`config.mk`:
```
export PLATFORM = ihp-sg13g2
export DESIGN_NAME = mem_port_arbiter_flat
export DESIGN_NICKNAME = d
export VERILOG_FILES = /design/src/rtl/mem_port_arbiter_if.sv /design/src/rtl/mem_port_arbiter.sv /design/src/flat_wrapper.sv
export SDC_FILE = /design/constraint.sdc
export NUM_CORES = 1
export LEC_CHECK = 0
export ABC_AREA = 1
export BUFFER_PORTS_ARGS = -buffer_cell sg13g2_buf_2
export CORE_UTILIZATION = 29
export CTS_BUF_LIST = sg13g2_buf_4
export CTS_CLUSTER_SIZE = 4
export DETAILED_ROUTE_END_ITERATION = 8
export PLACE_DENSITY_LB_ADDON = 0.3
export SYNTH_ARGS = -nofsm -noshare
export SYNTH_HDL_FRONTEND = slang
export SYNTH_SLANG_ARGS = --single-unit
```
`constraint.sdc`:
```
create_clock -name clk -period 1.05 [get_ports clk]
set_input_delay 0.21 -clock clk [delete_from_list [all_inputs] [get_ports clk]]
set_output_delay 0.21 -clock clk [all_outputs]
set_load 0.01 [all_outputs]
```
`src/rtl/mem_port_arbiter_if.sv`:
```
// Bundle of the requester (I/D) and shared memory port signals seen by mem_port_arbiter.
// The slave modport is the arbiter's view; master is the core/memory environment's view.
interface mem_port_arbiter_if #(
    parameter int unsigned DW = 32,
    parameter int unsigned AW = 32
);
    logic              i_req;
    logic [AW-1:0]     i_adr;
    logic [DW-1:0]     i_rdata;
    logic              i_ack;

    logic              d_req;
    logic              d_we;
    logic [AW-1:0]     d_adr;
    logic [DW-1:0]     d_wdata;
    logic [DW/8-1:0]   d_byteen;
    logic [DW-1:0]     d_rdata;
    logic              d_ack;

    logic              err;

    logic              mem_req;
    logic              mem_we;
    logic [AW-1:0]     mem_adr;
    logic [DW-1:0]     mem_wdata;
    logic [DW/8-1:0]   mem_byteen;
    logic [DW-1:0]     mem_rdata;
    logic              mem_ack;

    modport slave (
        input  i_req, i_adr, d_req, d_we, d_adr, d_wdata, d_byteen, mem_rdata, mem_ack,
        output i_rdata, i_ack, d_rdata, d_ack, err,
               mem_req, mem_we, mem_adr, mem_wdata, mem_byteen
    );

    modport master (
        output i_req, i_adr, d_req, d_we, d_adr, d_wdata, d_byteen, mem_rdata, mem_ack,
        input  i_rdata, i_ack, d_rdata, d_ack, err,
               mem_req, mem_we, mem_adr, mem_wdata, mem_byteen
    );
endinterface

```
`src/rtl/mem_port_arbiter.sv`:
```
// Arbitrates the mips I-fetch and D requesters onto one shared memory port, with a
// round-robin tie-break and a watchdog that aborts unacknowledged transactions.
module mem_port_arbiter #(
    parameter int unsigned DW      = 32,
    parameter int unsigned AW      = 32,
    parameter int unsigned TIMEOUT = 255,
    parameter int unsigned TW      = 8
) (
    input  logic              clk,
    input  logic              reset,
    mem_port_arbiter_if.slave bus
);
    localparam int unsigned BW = DW / 8;
    localparam logic [TW-1:0] WDOG_LAST = TW'(TIMEOUT - 1);

    typedef enum logic [1:0] {IDLE, BUSY, DONE} state_t;

    state_t          state_q, state_d;
    logic [TW-1:0]   wdog_q, wdog_d;
    logic            last_d_q, last_d_d;
    logic            win_d_q, win_d_d;

    logic            mem_req_q, mem_req_d;
    logic            mem_we_q, mem_we_d;
    logic [AW-1:0]   mem_adr_q, mem_adr_d;
    logic [DW-1:0]   mem_wdata_q, mem_wdata_d;
    logic [BW-1:0]   mem_byteen_q, mem_byteen_d;
    logic [DW-1:0]   i_rdata_q, i_rdata_d;
    logic [DW-1:0]   d_rdata_q, d_rdata_d;
    logic            i_ack_q, i_ack_d;
    logic            d_ack_q, d_ack_d;
    logic            err_q, err_d;

    logic            grant_d, grant_i;
    logic            timed_out, finish;

    // Next-state and next-output logic; acks and err default low so they pulse for one cycle.
    always_comb begin
        state_d      = state_q;
        wdog_d       = wdog_q;
        last_d_d     = last_d_q;
        win_d_d      = win_d_q;
        mem_req_d    = mem_req_q;
        mem_we_d     = mem_we_q;
        mem_adr_d    = mem_adr_q;
        mem_wdata_d  = mem_wdata_q;
        mem_byteen_d = mem_byteen_q;
        i_rdata_d    = i_rdata_q;
        d_rdata_d    = d_rdata_q;
        i_ack_d      = 1'b0;
        d_ack_d      = 1'b0;
        err_d        = 1'b0;
        grant_d      = 1'b0;
        grant_i      = 1'b0;
        timed_out    = 1'b0;
        finish       = 1'b0;

        case (state_q)
            IDLE: begin
                // On a tie, D wins unless D had the previous grant.
                grant_d = bus.d_req && (!bus.i_req || !last_d_q);
                grant_i = bus.i_req && !grant_d;
                if (grant_d || grant_i) begin
                    win_d_d   = grant_d;
                    last_d_d  = grant_d;
                    wdog_d    = '0;
                    mem_req_d = 1'b1;
                    state_d   = BUSY;
                    if (grant_d) begin
                        mem_we_d     = bus.d_we;
                        mem_adr_d    = bus.d_adr;
                        mem_wdata_d  = bus.d_wdata;
                        mem_byteen_d = bus.d_byteen;
                    end else begin
                        mem_we_d     = 1'b0;
                        mem_adr_d    = bus.i_adr;
                        mem_wdata_d  = '0;
                        mem_byteen_d = '1;
                    end
                end
            end
            BUSY: begin
                // A real ack takes priority over a watchdog expiry in the same cycle.
                timed_out = !bus.mem_ack && (wdog_q == WDOG_LAST);
                finish    = bus.mem_ack || timed_out;
                if (finish) begin
                    mem_req_d = 1'b0;
                    err_d     = timed_out;
                    state_d   = DONE;
                    if (win_d_q) begin
                        d_ack_d   = 1'b1;
                        d_rdata_d = timed_out ? '0 : bus.mem_rdata;
                    end else begin
                        i_ack_d   = 1'b1;
                        i_rdata_d = timed_out ? '0 : bus.mem_rdata;
                    end
                end else begin
                    wdog_d = wdog_q + TW'(1);
                end
            end
            DONE: begin
                state_d = IDLE;
            end
            default: begin
                state_d = IDLE;
            end
        endcase
    end

    // State and registered outputs; reset abandons any transaction in flight.
    always_ff @(posedge clk) begin
        if (reset) begin
            state_q      <= IDLE;
            wdog_q       <= '0;
            last_d_q     <= 1'b0;
            win_d_q      <= 1'b0;
            mem_req_q    <= 1'b0;
            mem_we_q     <= 1'b0;
            mem_adr_q    <= '0;
            mem_wdata_q  <= '0;
            mem_byteen_q <= '0;
            i_rdata_q    <= '0;
            d_rdata_q    <= '0;
            i_ack_q      <= 1'b0;
            d_ack_q      <= 1'b0;
            err_q        <= 1'b0;
        end else begin
            state_q      <= state_d;
            wdog_q       <= wdog_d;
            last_d_q     <= last_d_d;
            win_d_q      <= win_d_d;
            mem_req_q    <= mem_req_d;
            mem_we_q     <= mem_we_d;
            mem_adr_q    <= mem_adr_d;
            mem_wdata_q  <= mem_wdata_d;
            mem_byteen_q <= mem_byteen_d;
            i_rdata_q    <= i_rdata_d;
            d_rdata_q    <= d_rdata_d;
            i_ack_q      <= i_ack_d;
            d_ack_q      <= d_ack_d;
            err_q        <= err_d;
        end
    end

    assign bus.mem_req    = mem_req_q;
    assign bus.mem_we     = mem_we_q;
    assign bus.mem_adr    = mem_adr_q;
    assign bus.mem_wdata  = mem_wdata_q;
    assign bus.mem_byteen = mem_byteen_q;
    assign bus.i_rdata    = i_rdata_q;
    assign bus.d_rdata    = d_rdata_q;
    assign bus.i_ack      = i_ack_q;
    assign bus.d_ack      = d_ack_q;
    assign bus.err        = err_q;

endmodule

```
`src/flat_wrapper.sv`:
```
// flat-port wrapper written by rule: the top's interface ports become plain ports
module mem_port_arbiter_flat 
#(
    parameter int unsigned DW      = 32,
    parameter int unsigned AW      = 32,
    parameter int unsigned TIMEOUT = 255,
    parameter int unsigned TW      = 8
)
  (clk, reset, bus_i_req, bus_i_adr, bus_d_req, bus_d_we, bus_d_adr, bus_d_wdata, bus_d_byteen, bus_mem_rdata, bus_mem_ack, bus_i_rdata, bus_i_ack, bus_d_rdata, bus_d_ack, bus_err, bus_mem_req, bus_mem_we, bus_mem_adr, bus_mem_wdata, bus_mem_byteen);
  mem_port_arbiter_if #(.DW(DW), .AW(AW)) bus_i ();
  input  logic clk;
  input  logic reset;
  input wire logic [$bits(bus_i.i_req)-1:0] bus_i_req;
  input wire logic [$bits(bus_i.i_adr)-1:0] bus_i_adr;
  input wire logic [$bits(bus_i.d_req)-1:0] bus_d_req;
  input wire logic [$bits(bus_i.d_we)-1:0] bus_d_we;
  input wire logic [$bits(bus_i.d_adr)-1:0] bus_d_adr;
  input wire logic [$bits(bus_i.d_wdata)-1:0] bus_d_wdata;
  input wire logic [$bits(bus_i.d_byteen)-1:0] bus_d_byteen;
  input wire logic [$bits(bus_i.mem_rdata)-1:0] bus_mem_rdata;
  input wire logic [$bits(bus_i.mem_ack)-1:0] bus_mem_ack;
  output wire logic [$bits(bus_i.i_rdata)-1:0] bus_i_rdata;
  output wire logic [$bits(bus_i.i_ack)-1:0] bus_i_ack;
  output wire logic [$bits(bus_i.d_rdata)-1:0] bus_d_rdata;
  output wire logic [$bits(bus_i.d_ack)-1:0] bus_d_ack;
  output wire logic [$bits(bus_i.err)-1:0] bus_err;
  output wire logic [$bits(bus_i.mem_req)-1:0] bus_mem_req;
  output wire logic [$bits(bus_i.mem_we)-1:0] bus_mem_we;
  output wire logic [$bits(bus_i.mem_adr)-1:0] bus_mem_adr;
  output wire logic [$bits(bus_i.mem_wdata)-1:0] bus_mem_wdata;
  output wire logic [$bits(bus_i.mem_byteen)-1:0] bus_mem_byteen;
  assign bus_i.i_req = bus_i_req;
  assign bus_i.i_adr = bus_i_adr;
  assign bus_i.d_req = bus_d_req;
  assign bus_i.d_we = bus_d_we;
  assign bus_i.d_adr = bus_d_adr;
  assign bus_i.d_wdata = bus_d_wdata;
  assign bus_i.d_byteen = bus_d_byteen;
  assign bus_i.mem_rdata = bus_mem_rdata;
  assign bus_i.mem_ack = bus_mem_ack;
  assign bus_i_rdata = bus_i.i_rdata;
  assign bus_i_ack = bus_i.i_ack;
  assign bus_d_rdata = bus_i.d_rdata;
  assign bus_d_ack = bus_i.d_ack;
  assign bus_err = bus_i.err;
  assign bus_mem_req = bus_i.mem_req;
  assign bus_mem_we = bus_i.mem_we;
  assign bus_mem_adr = bus_i.mem_adr;
  assign bus_mem_wdata = bus_i.mem_wdata;
  assign bus_mem_byteen = bus_i.mem_byteen;
  mem_port_arbiter #(.DW(DW), .AW(AW), .TIMEOUT(TIMEOUT), .TW(TW)) u_core (.clk(clk), .reset(reset), .bus(bus_i));
endmodule
```
After elaboration in Yosys (flattened, before gate mapping)
Cells that the tools add are included.
{"block": "totals", "reg_bits": 148, "latchBits": 0, "ramBits": 0, "romBits": 0, "input_bits": 138, "output_inout_bits": 137, "wordCells": 57, "mem_count": 0}
{"block": "op_classes", "addsub": 1, "multipliers": 0, "div_mod_pow": 0, "magnitude_cmp": 0, "n_eq_ne": 5, "shift": 0, "n_mux": 16, "n_bitwise": 3, "reduce_logical": 19}
{"op": "$mux 32", "n": 3}
{"op": "$mux 8", "n": 2}
{"op": "$pmux 8 s2", "n": 1}
{"op": "$reduce_and 3->1", "n": 4}
{"op": "$add 8x1->8 const B", "n": 1}
{"op": "$eq 8x8->1 const B", "n": 1}
{"op": "$mux 1", "n": 5}
{"op": "$logic_not 1->1", "n": 4}
{"op": "$mux 2", "n": 2}
{"op": "$mux 4", "n": 1}
{"op": "$ne 2x1->1 const B", "n": 2}
{"op": "$pmux 2 s2", "n": 1}
{"op": "$reduce_and 2->1", "n": 2}
{"op": "$logic_and 1x1->1", "n": 3}
{"op": "$logic_or 1x1->1", "n": 3}
{"op": "$not 1->1", "n": 3}
{"op": "$reduce_or 3->1", "n": 1}
{"op": "$eq 2x1->1 const B", "n": 1}
{"op": "$logic_not 2->1", "n": 1}
{"op": "$ne 2x2->1 const B", "n": 1}
{"op": "$pmux 1 s2", "n": 1}
{"op": "$reduce_bool 2->1", "n": 1}

Logic depth before layout (Yosys ltp)
Gate-level depths: netlist of run 1.
{"block": "logic_depth", "depth_word": 8, "mapped_depth": 12, "ltp_nobuf": 9}

Worst setup path after synthesis of run 1
OpenSTA, ideal clock, no wires.
{"block": "synth_timing", "path_type": "register -> register", "startpoint": "reg u_core.wdog_q[0]", "endpoint": "reg u_core.i_rdata_q[0], in the netlist u_core.bus.i_rdata[0]", "setup_time_ns": 0.121, "arrival_time_ns": 0.879, "required_ns": 0.929, "path_slack_ns": 0.050, "path_stages_with_launch": 13, "n_path_buf": 3, "period_less_slack_ns": 1.000, "cell_sequence": "dfrbpq_1 > inv_2 > nand2_2 > nor2_1 > nand3_1 > nand2_1 > nand3_1 > buf_2 > buf_8 > buf_8 > nand2b_1 > nand2_1 > nor2_1"}
{"block": "synth_via", "elab_chain_len": 4, "word_cells_on_any_way": 5, "cone_classes": "eq/ne: 1; mux: 1; reduce/logical: 3"}
{"element": "from (decl)", "line": "mem_port_arbiter.sv:19", "text": "logic [TW-1:0] wdog_q, wdog_d;"}
{"element": "from (signal assigned)", "line": "mem_port_arbiter.sv:129", "text": "wdog_q <= wdog_d;"}
{"element": "$eq 8x8->1 (*)", "line": "mem_port_arbiter.sv:84", "text": "timed_out = !bus.mem_ack && (wdog_q == WDOG_LAST);"}
{"element": "$logic_and 1x1->1 (*)", "line": "mem_port_arbiter.sv:84"}
{"element": "$logic_or 1x1->1", "line": "mem_port_arbiter.sv:85", "text": "finish = bus.mem_ack || timed_out;"}
{"element": "$reduce_and 3->1 (no source line)"}
{"element": "to (signal assigned)", "line": "mem_port_arbiter.sv:137", "text": "i_rdata_q <= i_rdata_d;"}
{"element": "to (decl)", "line": "mem_port_arbiter.sv:28", "text": "logic [DW-1:0] i_rdata_q, i_rdata_d;"}
Every way passes the cells marked *; elsewhere a longest branch is shown, timed or not.
A chain may end at the register's enable or synchronous reset.

Worst setup path in the final report of run 1
{"block": "layout_timing", "startpoint": "reg u_core.wdog_q[0]", "endpoint": "reg u_core.i_rdata_q[11], in the netlist u_core.bus.i_rdata[11]"}
The elaborated chain is that of the path after synthesis.

==> impl_metrics.json, run 1 <==
{
  "critPathMaxStageDelay_ns": 0.19,
  "num_rows": 54,
  "initial_core_util_pct": 29.5,
  "nFillCells": 2484,
  "final_common_cell": "buf_2",
  "portBuffers": 274,
  "mostFrequentLayoutCells": "buf_2 (306), tiehi (148), dfrbpq_1 (142), nor2_1 (122), nand2_1 (96)",
  "synth_cell_type_count": 22,
  "cp_cell_sequence": "inv_2 > nand2_2 > nor2_2 > nand3_1 > nand2_2 > nand3_1 > buf_8 > buf_2 > buf_8 > nand2b_1 > nand2_1 > nor2_1",
  "die_area_um2": 58700,
  "grt_use_total_pct": 7.53,
  "clock_sinks": 148,
  "cp-end-kind": "flop",
  "synth_area_per_cell_um2": 16.4,
  "synth-xor-area-share_pct": 0,
  "drv_fanout": 1,
  "vdd_drop_max_mv": 16.8,
  "setup_violations": 74,
  "dp_cells": 1257,
  "violations": "fanout limit, setup timing",
  "grt_pass1_wl_um": 50500,
  "dpl_cell_area_um2": 16800,
  "cp.arrival_ns": 1.45,
  "powerDensity_nw_per_um2": 662,
  "synth_comb_area_leader": "simple AND/OR/NAND/NOR gates",
  "skew_ns": 0.0144,
  "clkTransAtPathRegs_ns": 0.04,
  "first_global_vias": 7268,
  "drv_cap": 0,
  "netlist_area_um2": 12500,
  "ff_latch_area_um2": 7260,
  "tap-cell-count": 0,
  "cts_max_level": 5,
  "ys_seq_area_share_pct": 58.2,
  "grt_overflow_total": 0,
  "syn_to_final_growth_pct": 60.5,
  "viasPerCell": 4.87,
  "synth_compound_area_share_pct": 13.6,
  "rsz0062_at_grt": "yes",
  "synthSimpleGateAreaFrac_pct": 22.1,
  "fin_ws_ns": -0.133,
  "drv_slew": 0,
  "antenna_found_initial": 0,
  "dr.first_iter.drc_count": 264,
  "power_uw": 13200,
  "n_antenna_cell": 0,
  "pre_cts_ws_ns": -0.231,
  "syn_inst": 759,
  "cp.required_ns": 1.32,
  "power_leakage_uw": 1.54,
  "worstPathMaxFanout": 7,
  "status": "complete, but fails checks",
  "yosys-mux-area-fraction_pct": 0,
  "hold_violations": 0,
  "avgRoutedWirePerCell_um": 24.3,
  "vias": 6913,
  "hp-class": "in2reg",
  "clockBufferDepth": 3,
  "final_area_um2": 20000,
  "tightestPinTransition_ns": 0.165,
  "final_cell_count_no_fill": 1420,
  "ctsRootBufferMaster": "buf_4",
  "crit_type": "reg2reg",
  "insertion_delay_ns": 0.39,
  "place_hpwl_um": 25600,
  "multiInputGateArea_um2": 4700,
  "finalWirelength_um": 34500,
  "post-route-period-util_pct": 113,
  "min_period_ns": 1.18,
  "firstDrtPassIters": 4,
  "detail-route-antenna-nets": 0,
  "slowest_stage": "dfrbpq_2",
  "slew-limit-headroom_pct": 93.4,
  "final_nets": 1548,
  "fp.dieH_um": 242,
  "ys_ff_latch": 148,
  "max_freq_ghz": 0.845,
  "drive_gt1_share_pct": 34.6,
  "cts_tree": "done",
  "startpoint_type": "flop",
  "fp.dieW_um": 242,
  "gp_congestion": 0.593,
  "grt_max_degree": 17,
  "yosys_warnings": 1,
  "cts_buffers": 49,
  "drc": 0,
  "core_area_um2": 42200,
  "io_pins": 275
}
cells by family after synthesis:
logic type,count (synthesis)
compound gates,180
flops,148
simple gates,354
other cells,1
buf+inv,76
state kept, by name (all words and copies together), names as in the netlist, 2 cells and up:
signal and flops:
u_core.bus.d_rdata 32, u_core.bus.i_rdata 32, u_core.bus.mem_adr 32, u_core.bus.mem_wdata 32, u_core.wdog_q 8, u_core.bus.mem_byteen 4, u_core.state_q 2
timing repair:
| item | CTS | global route |
|---|---|---|
| pin swaps | 7 | 17 |
| hold buffers | 64 | 22 |
| gates resized for setup | 64 | 86 |
| endpoints found under the setup margin | 136 | 147 |
| setup buffers | 14 | 8 |
| hold endpoints to repair | 84 | 18 |
per-stage QoR:
step           hold WS (ns)  util [%]  setup TNS [ns]
3_3_place_gp          0.277      39.8           -9.94
3_5_place_dp          0.279      39.9          -12.34
6_report             0.0305      47.3           -5.88
5_1_grt           0.0000662      47.3          -17.00
2_1_floorplan         0.285         -               0
4_1_cts            0.000114      45.5           -5.97
worst max-delay path, delay by kind of cell, from the launching register on:
family | cells | cell delay, ns
flip-flops | 1 | 0.19
buffers and inverters | 4 | 0.33
AND/OR/NAND/NOR | 8 | 0.55
power by group:
part | internal (µW) | switching, µW
logic | 967 | 838
clock network | 1740 | 1530
registers | 8040 | 113
cell usage after synthesis:
master	count	share of area, %
nor3_1	6	0.44
nor2_1	145	8.4
inv_1	17	0.74
nor2b_1	5	0.36
nor2_2	4	0.35
a21oi_1	76	5.5
o21ai_1	70	5.1
nand2b_1	61	4.4
buf_8	7	1.3
buf_4	13	1.5
nand2_1	117	6.8
a22oi_1	33	2.9
a21oi_2	1	0.12
nor2b_2	1	0.10
nand2_2	2	0.17
and2_1	1	0.073
dfrbpq_1	148	58
buf_2	13	0.95
tiehi	1	0.058
nand3_1	12	0.87
buf_1	25	1.5
inv_2	1	0.058
path summary, 6_finish.rpt:
kind	start	end	slack [ns]	cells past startpoint
setup / recovery	u_core.wdog_q[0]$_SDFFE_PP0P_	u_core.bus.i_rdata[11]$_SDFFE_PP0P_	-0.13	12
hold / removal	bus_d_adr[26]	u_core.bus.mem_adr[26]$_SDFFE_PP0P_	0.03	3
setup reg to reg	u_core.wdog_q[0]$_SDFFE_PP0P_	u_core.bus.i_rdata[11]$_SDFFE_PP0P_	-0.13	12
hold reg to reg	u_core.bus.d_rdata[26]$_SDFFE_PP0P_	u_core.bus.d_rdata[26]$_SDFFE_PP0P_	0.29	2
metal layers:
metal   up-vias  wire length [µm]  GRT usage [%]
Metal3      100             15400           12.6
Metal5        -                 3              0
Metal1     3766                 -              -
Metal2     3045             18400           17.8
Metal4        2               631          0.223
final cells by class:
type | instances | area share (%)
tie cells | 148 | 5.37
inverters | 18 | 0.517
clock inverters | 12 | 0.327
multi-input cells | 534 | 23.5
clock buffers | 49 | 3.56
repair buffers | 511 | 30.4
flip-flops and latches | 148 | 36.3
(Power assumes the default switching activity.)
==> inputs of run 2 (changes only) <==
--- a/config.mk
+++ b/config.mk
@@ -7,7 +7,7 @@
 export LEC_CHECK = 0
 export ABC_AREA = 1
 export BUFFER_PORTS_ARGS = -buffer_cell sg13g2_buf_2
-export CORE_UTILIZATION = 29
+export CORE_UTILIZATION = 47
 export CTS_BUF_LIST = sg13g2_buf_4
 export CTS_CLUSTER_SIZE = 4
 export DETAILED_ROUTE_END_ITERATION = 8
==> run 2 against run 1 <==
The flow still finishes with violations (fanout limit, setup timing). Cell area decreased by 0.99%. Power decreased by 0.59%. Clock power decreased by 2%. Hold slack got worse by 0.0065 ns. Critical path depth unchanged. Fmax decreased by 7.5%. Largest power group unchanged.
==> impl_metrics.json, run 2 (synthesized netlist as in run 1, its figures left out) <==
{
  "avgRoutedWirePerCell_um": 23.8,
  "drv_slew": 0,
  "clockBufferDepth": 3,
  "grt_max_degree": 17,
  "firstDrtPassIters": 4,
  "vdd_drop_max_mv": 10.4,
  "cts_tree": "done",
  "setup_tns_ns": -11.50,
  "crit_buf_inv": 4,
  "hold_violations": 0,
  "core_area_um2": 25800,
  "die_area_um2": 39100,
  "final_nets": 1537,
  "cp-end-kind": "flop",
  "fin_ws_ns": -0.229,
  "viasPerCell": 5.15,
  "post-route-period-util_pct": 122,
  "cp.required_ns": 1.32,
  "cts_buffers": 49,
  "clkTransAtPathRegs_ns": 0.04,
  "powerDensity_nw_per_um2": 665,
  "final_common_cell": "buf_2",
  "critPathMaxStageDelay_ns": 0.19,
  "cp.arrival_ns": 1.54,
  "max_freq_ghz": 0.782,
  "violations": "fanout limit, setup timing",
  "mostFrequentLayoutCells": "buf_2 (302), tiehi (148), dfrbpq_1 (144), nor2_1 (127), nand2_1 (95)",
  "dpl_cell_area_um2": 16800,
  "cp_cell_sequence": "inv_2 > nand2_2 > nor2_2 > nand3_1 > nand2_2 > nand3_1 > buf_8 > buf_4 > buf_1 > nand2b_1 > nand2_1 > nor2_2",
  "fp.dieH_um": 198,
  "status": "complete, but fails checks",
  "skew_ns": 0.00939,
  "tap-cell-count": 0,
  "n_antenna_cell": 0,
  "ctsRootBufferMaster": "buf_4",
  "cts_max_level": 5,
  "worstPathMaxFanout": 7,
  "power_leakage_uw": 0.548,
  "dr.first_iter.drc_count": 461,
  "path_delay_family": "simple AND/OR/NAND/NOR gates",
  "antenna_found_initial": 0,
  "slew-limit-headroom_pct": 92.2,
  "min_period_ns": 1.28,
  "drv_cap": 0,
  "hp-class": "in2reg",
  "slowest_stage": "dfrbpq_2",
  "insertion_delay_ns": 0.39,
  "initial_core_util_pct": 48.4,
  "r2r_setup_slack_ns": -0.23,
  "io_pins": 275,
  "dp_cells": 1255,
  "drive_gt1_share_pct": 35.0,
  "drc": 0,
  "num_rows": 42,
  "drv_fanout": 1,
  "final_cell_count_no_fill": 1409,
  "grt_pass1_wl_um": 47700,
  "whs_ns": 0.0239,
  "startpoint_type": "flop",
  "final_area_um2": 19800,
  "gp_congestion": 0.565,
  "crit_type": "reg2reg",
  "place_hpwl_um": 24000,
  "fin_util_pct": 76.9,
  "clock_sinks": 148,
  "grt_use_total_pct": 10.6,
  "setup_violations": 78,
  "tightestPinTransition_ns": 0.195,
  "syn_to_final_growth_pct": 58.9,
  "portBuffers": 274,
  "grt_overflow_total": 0,
  "rsz0062_at_grt": "yes",
  "detail-route-antenna-nets": 0,
  "vias": 7260,
  "finalWirelength_um": 33600,
  "first_global_vias": 7117,
  "fp.dieW_um": 198
}
[run 2: cell types whose count changed in the layout (fill, tap and decap cells not counted), moves of 3 or more]
cell / delta
buf_4: +3
nor2_1: +5
buf_2: -4
dlygate4sd3_1: -23
buf_8: +10
nor2_2: -5
buf_1: +5
[run 2: routing by layer]
metal | up-vias | track usage (%) | part of all wire, % | wire (µm)
Metal1 | 3760 | - | - | -
Metal2 | 3273 | 27.9 | 56 | 18800
Metal3 | 227 | 15.7 | 40 | 13500
Metal4 | 0 | 0.0794 | 3.8 | 1280
Metal5 | - | 0 | 0 | 0
[run 2: where the power goes]
part	total, µW	switching, µW	internal, µW
combinational	1800	853	950
clock	3200	1460	1740
sequential	8160	111	8050
[run 2: final timing paths]
path,from,end,depth (start not counted)
hold reg to reg,u_core.bus.mem_adr[19]$_SDFFE_PP0P_,u_core.bus.mem_adr[19]$_SDFFE_PP0P_,2
setup / recovery,u_core.wdog_q[0]$_SDFFE_PP0P_,u_core.bus.d_rdata[7]$_SDFFE_PP0P_,12
setup reg to reg,u_core.wdog_q[0]$_SDFFE_PP0P_,u_core.bus.d_rdata[7]$_SDFFE_PP0P_,12
hold / removal,bus_d_wdata[19],u_core.bus.mem_wdata[19]$_SDFFE_PP0P_,3
[run 2: timing repair]
action / 4_1_cts / 5_1_grt
gates resized for setup: 30 / 121
endpoints found under the hold margin: 48 / 26
hold buffers: 44 / 19
endpoints found under the setup margin: 77 / 134
setup buffers: 5 / 26
pin swaps: 3 / 33
[run 2: cell type report]
type,count,area (µm²)
Timing Repair Buffer,500,5900
Tie cell,148,1070
Inverter,18,105
Fill cell,1063,5960
Clock buffer,49,711
Clock inverter,12,65.3
Multi-Input combinational cell,534,4690
Sequential cell,148,7260
[run 2: worst reg2reg max path: cells and delay by family (launching register included)]
kind	cells	stage delay, ns
DFF	1	0.19
and+or+nand+nor	8	0.63
buffers and inverters	4	0.35
[run 2: metrics by stage]
stage | power [µW] | setup WS, ns
5_1_grt | 13600 | -0.326
4_1_cts | 12900 | -0.0657
3_5_place_dp | 9610 | -0.185
2_1_floorplan | 8870 | 0.0501
6_report | 13200 | -0.229
3_3_place_gp | 9570 | -0.128
==> inputs of run 3 (changes only) <==
--- a/config.mk
+++ b/config.mk
@@ -7,7 +7,7 @@
 export LEC_CHECK = 0
 export ABC_AREA = 1
 export BUFFER_PORTS_ARGS = -buffer_cell sg13g2_buf_2
-export CORE_UTILIZATION = 47
+export CORE_UTILIZATION = 50
 export CTS_BUF_LIST = sg13g2_buf_4
 export CTS_CLUSTER_SIZE = 4
 export DETAILED_ROUTE_END_ITERATION = 8
==> constraint.sdc (replaced) <==
create_clock -name clk -period 1.54 [get_ports clk]
set_input_delay 0.308 -clock clk [delete_from_list [all_inputs] [get_ports clk]]
set_output_delay 0.308 -clock clk [all_outputs]
set_load 0.01 [all_outputs]
==> run 3 against run 2 <==
The flow finishes with violations (fanout limit). Non-clock buffer count down 135. Sequential power down 32%. Die area down 5.0%. Global-route usage down 0.64 points. Wire length down 14%. Count of clock-buffer cells in the layout unchanged. Sequential share of layout area up 6.3 points. Clock power down 32%. Via count down 14%. Hold slack better by 0.059 ns. Cell area down 15%. Power down 35%. Critical endpoint is now u_core.bus.i_rdata[16]$_SDFFE_PP0P_. Largest cell class unchanged.
==> impl_metrics.json, run 3 (synthesized netlist as in run 1, its figures left out) <==
{
  "status": "complete, but fails checks",
  "violations": "fanout limit",
  "firstDrtPassIters": 4,
  "grt_use_total_pct": 9.95,
  "dr.first_iter.drc_count": 333,
  "post-route-period-util_pct": 86.1,
  "insertion_delay_ns": 0.39,
  "drc": 0,
  "cp.required_ns": 1.80,
  "rsz0062_at_grt": "no",
  "power.share.sequential_pct": 64.7,
  "powerDensity_nw_per_um2": 509,
  "gp_congestion": 0.587,
  "clkPwrFrac_pct": 25.4,
  "cp-end-kind": "flop",
  "worstPathMaxFanout": 8,
  "p_sw_share_pct": 18.1,
  "whs_path_depth": 3,
  "clock_sinks": 148,
  "drv_cap": 0,
  "final_cell_count_no_fill": 1274,
  "die_area_um2": 37200,
  "tightestPinTransition_ns": 0.260,
  "crit_type": "reg2reg",
  "min_period_ns": 1.33,
  "vias": 6249,
  "drv_fanout": 1,
  "max_freq_ghz": 0.754,
  "skew_ns": 0.0112,
  "cts_setup_buffers": 0,
  "cts_buffers": 49,
  "cts_tree": "done",
  "hold_buffers": 0,
  "drv_slew": 0,
  "hold_violations": 0,
  "fp.dieW_um": 193,
  "grt_overflow_total": 0,
  "viasPerCell": 4.91,
  "avgRoutedWirePerCell_um": 22.6,
  "p_switching_uw": 1550,
  "nFillCells": 1226,
  "place_hpwl_um": 23300,
  "finalWirelength_um": 28700,
  "hp-class": "in2reg",
  "clkTransAtPathRegs_ns": 0.04,
  "grt_max_degree": 17,
  "grt_pass1_wl_um": 42200,
  "portBuffers": 274,
  "core_area_um2": 24400,
  "dp_cells": 1213,
  "power_leakage_uw": 0.562,
  "drive_gt1_share_pct": 27.9,
  "r2r_cells": 11,
  "slew-limit-headroom_pct": 89.6,
  "p_comb_share_pct": 9.9,
  "antenna_found_initial": 0,
  "clockBufferDepth": 3,
  "io_pins": 275,
  "post_cts_resized": 0,
  "final_nets": 1402,
  "intPower_uw": 7040,
  "final_common_cell": "buf_2",
  "mostFrequentLayoutCells": "buf_2 (291), dfrbpq_1 (148), tiehi (148), nor2_1 (145), nand2_1 (117)",
  "cp.arrival_ns": 1.59,
  "setup_violations": 0,
  "n_antenna_cell": 0,
  "ctsRootBufferMaster": "buf_4",
  "tap-cell-count": 0,
  "cts_max_level": 5,
  "num_rows": 41,
  "fp.dieH_um": 193,
  "first_global_vias": 6330,
  "initial_core_util_pct": 51.1,
  "vdd_drop_max_mv": 12.6,
  "startpoint_type": "flop",
  "syn_to_final_growth_pct": 35.5,
  "detail-route-antenna-nets": 0,
  "setup_tns_ns": 0
}
-- run 3: path summary, 6_finish.rpt --
| kind | from | end | slack (ns) |
|---|---|---|---|
| worst min-delay path | bus_d_byteen[3] | u_core.bus.mem_byteen[3]$_SDFFE_PP0P_ | 0.08 |
| worst max-delay path | u_core.wdog_q[4]$_SDFFE_PP0P_ | u_core.bus.i_rdata[16]$_SDFFE_PP0P_ | 0.21 |
| worst min register to register | u_core.bus.mem_adr[19]$_SDFFE_PP0P_ | u_core.bus.mem_adr[19]$_SDFFE_PP0P_ | 0.29 |
| worst max register to register | u_core.wdog_q[4]$_SDFFE_PP0P_ | u_core.bus.i_rdata[16]$_SDFFE_PP0P_ | 0.21 |
-- run 3: per-stage QoR --
step | hold WS [ns] | instance area [µm²] | setup slack [ns] | utilization (%) | total power [µW]
2_1_floorplan | 0.285 | 13500 | 0.474 | - | 6050
3_3_place_gp | 0.275 | 16100 | 0.162 | 66.0 | 6440
3_5_place_dp | 0.279 | 16100 | 0.128 | 66.0 | 6460
4_1_cts | 0.0600 | 16900 | 0.198 | 69.2 | 8620
5_1_grt | 0.0383 | 16900 | 0.0655 | 69.2 | 8910
6_report | 0.0833 | 16900 | 0.214 | 69.2 | 8590
-- run 3: layout make-up --
type | count | area (µm²) | area share, %
Clock buffer | 49 | 711 | 4.21
Inverter | 18 | 99.8 | 0.591
Clock inverter | 12 | 65.3 | 0.387
Sequential cell | 148 | 7250 | 42.9
Timing Repair Buffer | 365 | 3240 | 19.2
Tie cell | 148 | 1070 | 6.36
Multi-Input combinational cell | 534 | 4450 | 26.3
-- run 3: power groups by stage --
stage	Sequential, µW	Combinational (µW)	Clock [µW]
finish	5560	850	2180
CTS	5560	847	2220
floorplan	5650	398	0
global placement	5610	833	0
global route	5570	939	2400
detailed placement	5620	844	0
-- run 3: worst max-delay path, cell delays in order (launching register included) --
cell      delay [ns]
dfrbpq_1        0.22
nand2_1         0.07
nor2_1          0.07
nand3_1         0.13
nand2_1         0.07
nand3_1         0.10
buf_2           0.14
buf_1           0.11
buf_2           0.12
nand2b_1        0.06
nand2_1         0.05
nor2_1          0.06
-- run 3: layer usage --
metal,track usage [%],vias to the layer above,routed length (µm)
Metal1,-,3470,-
Metal2,25.6,2709,15800
Metal3,15.2,70,12400
Metal4,0,0,536
Metal5,0,-,0
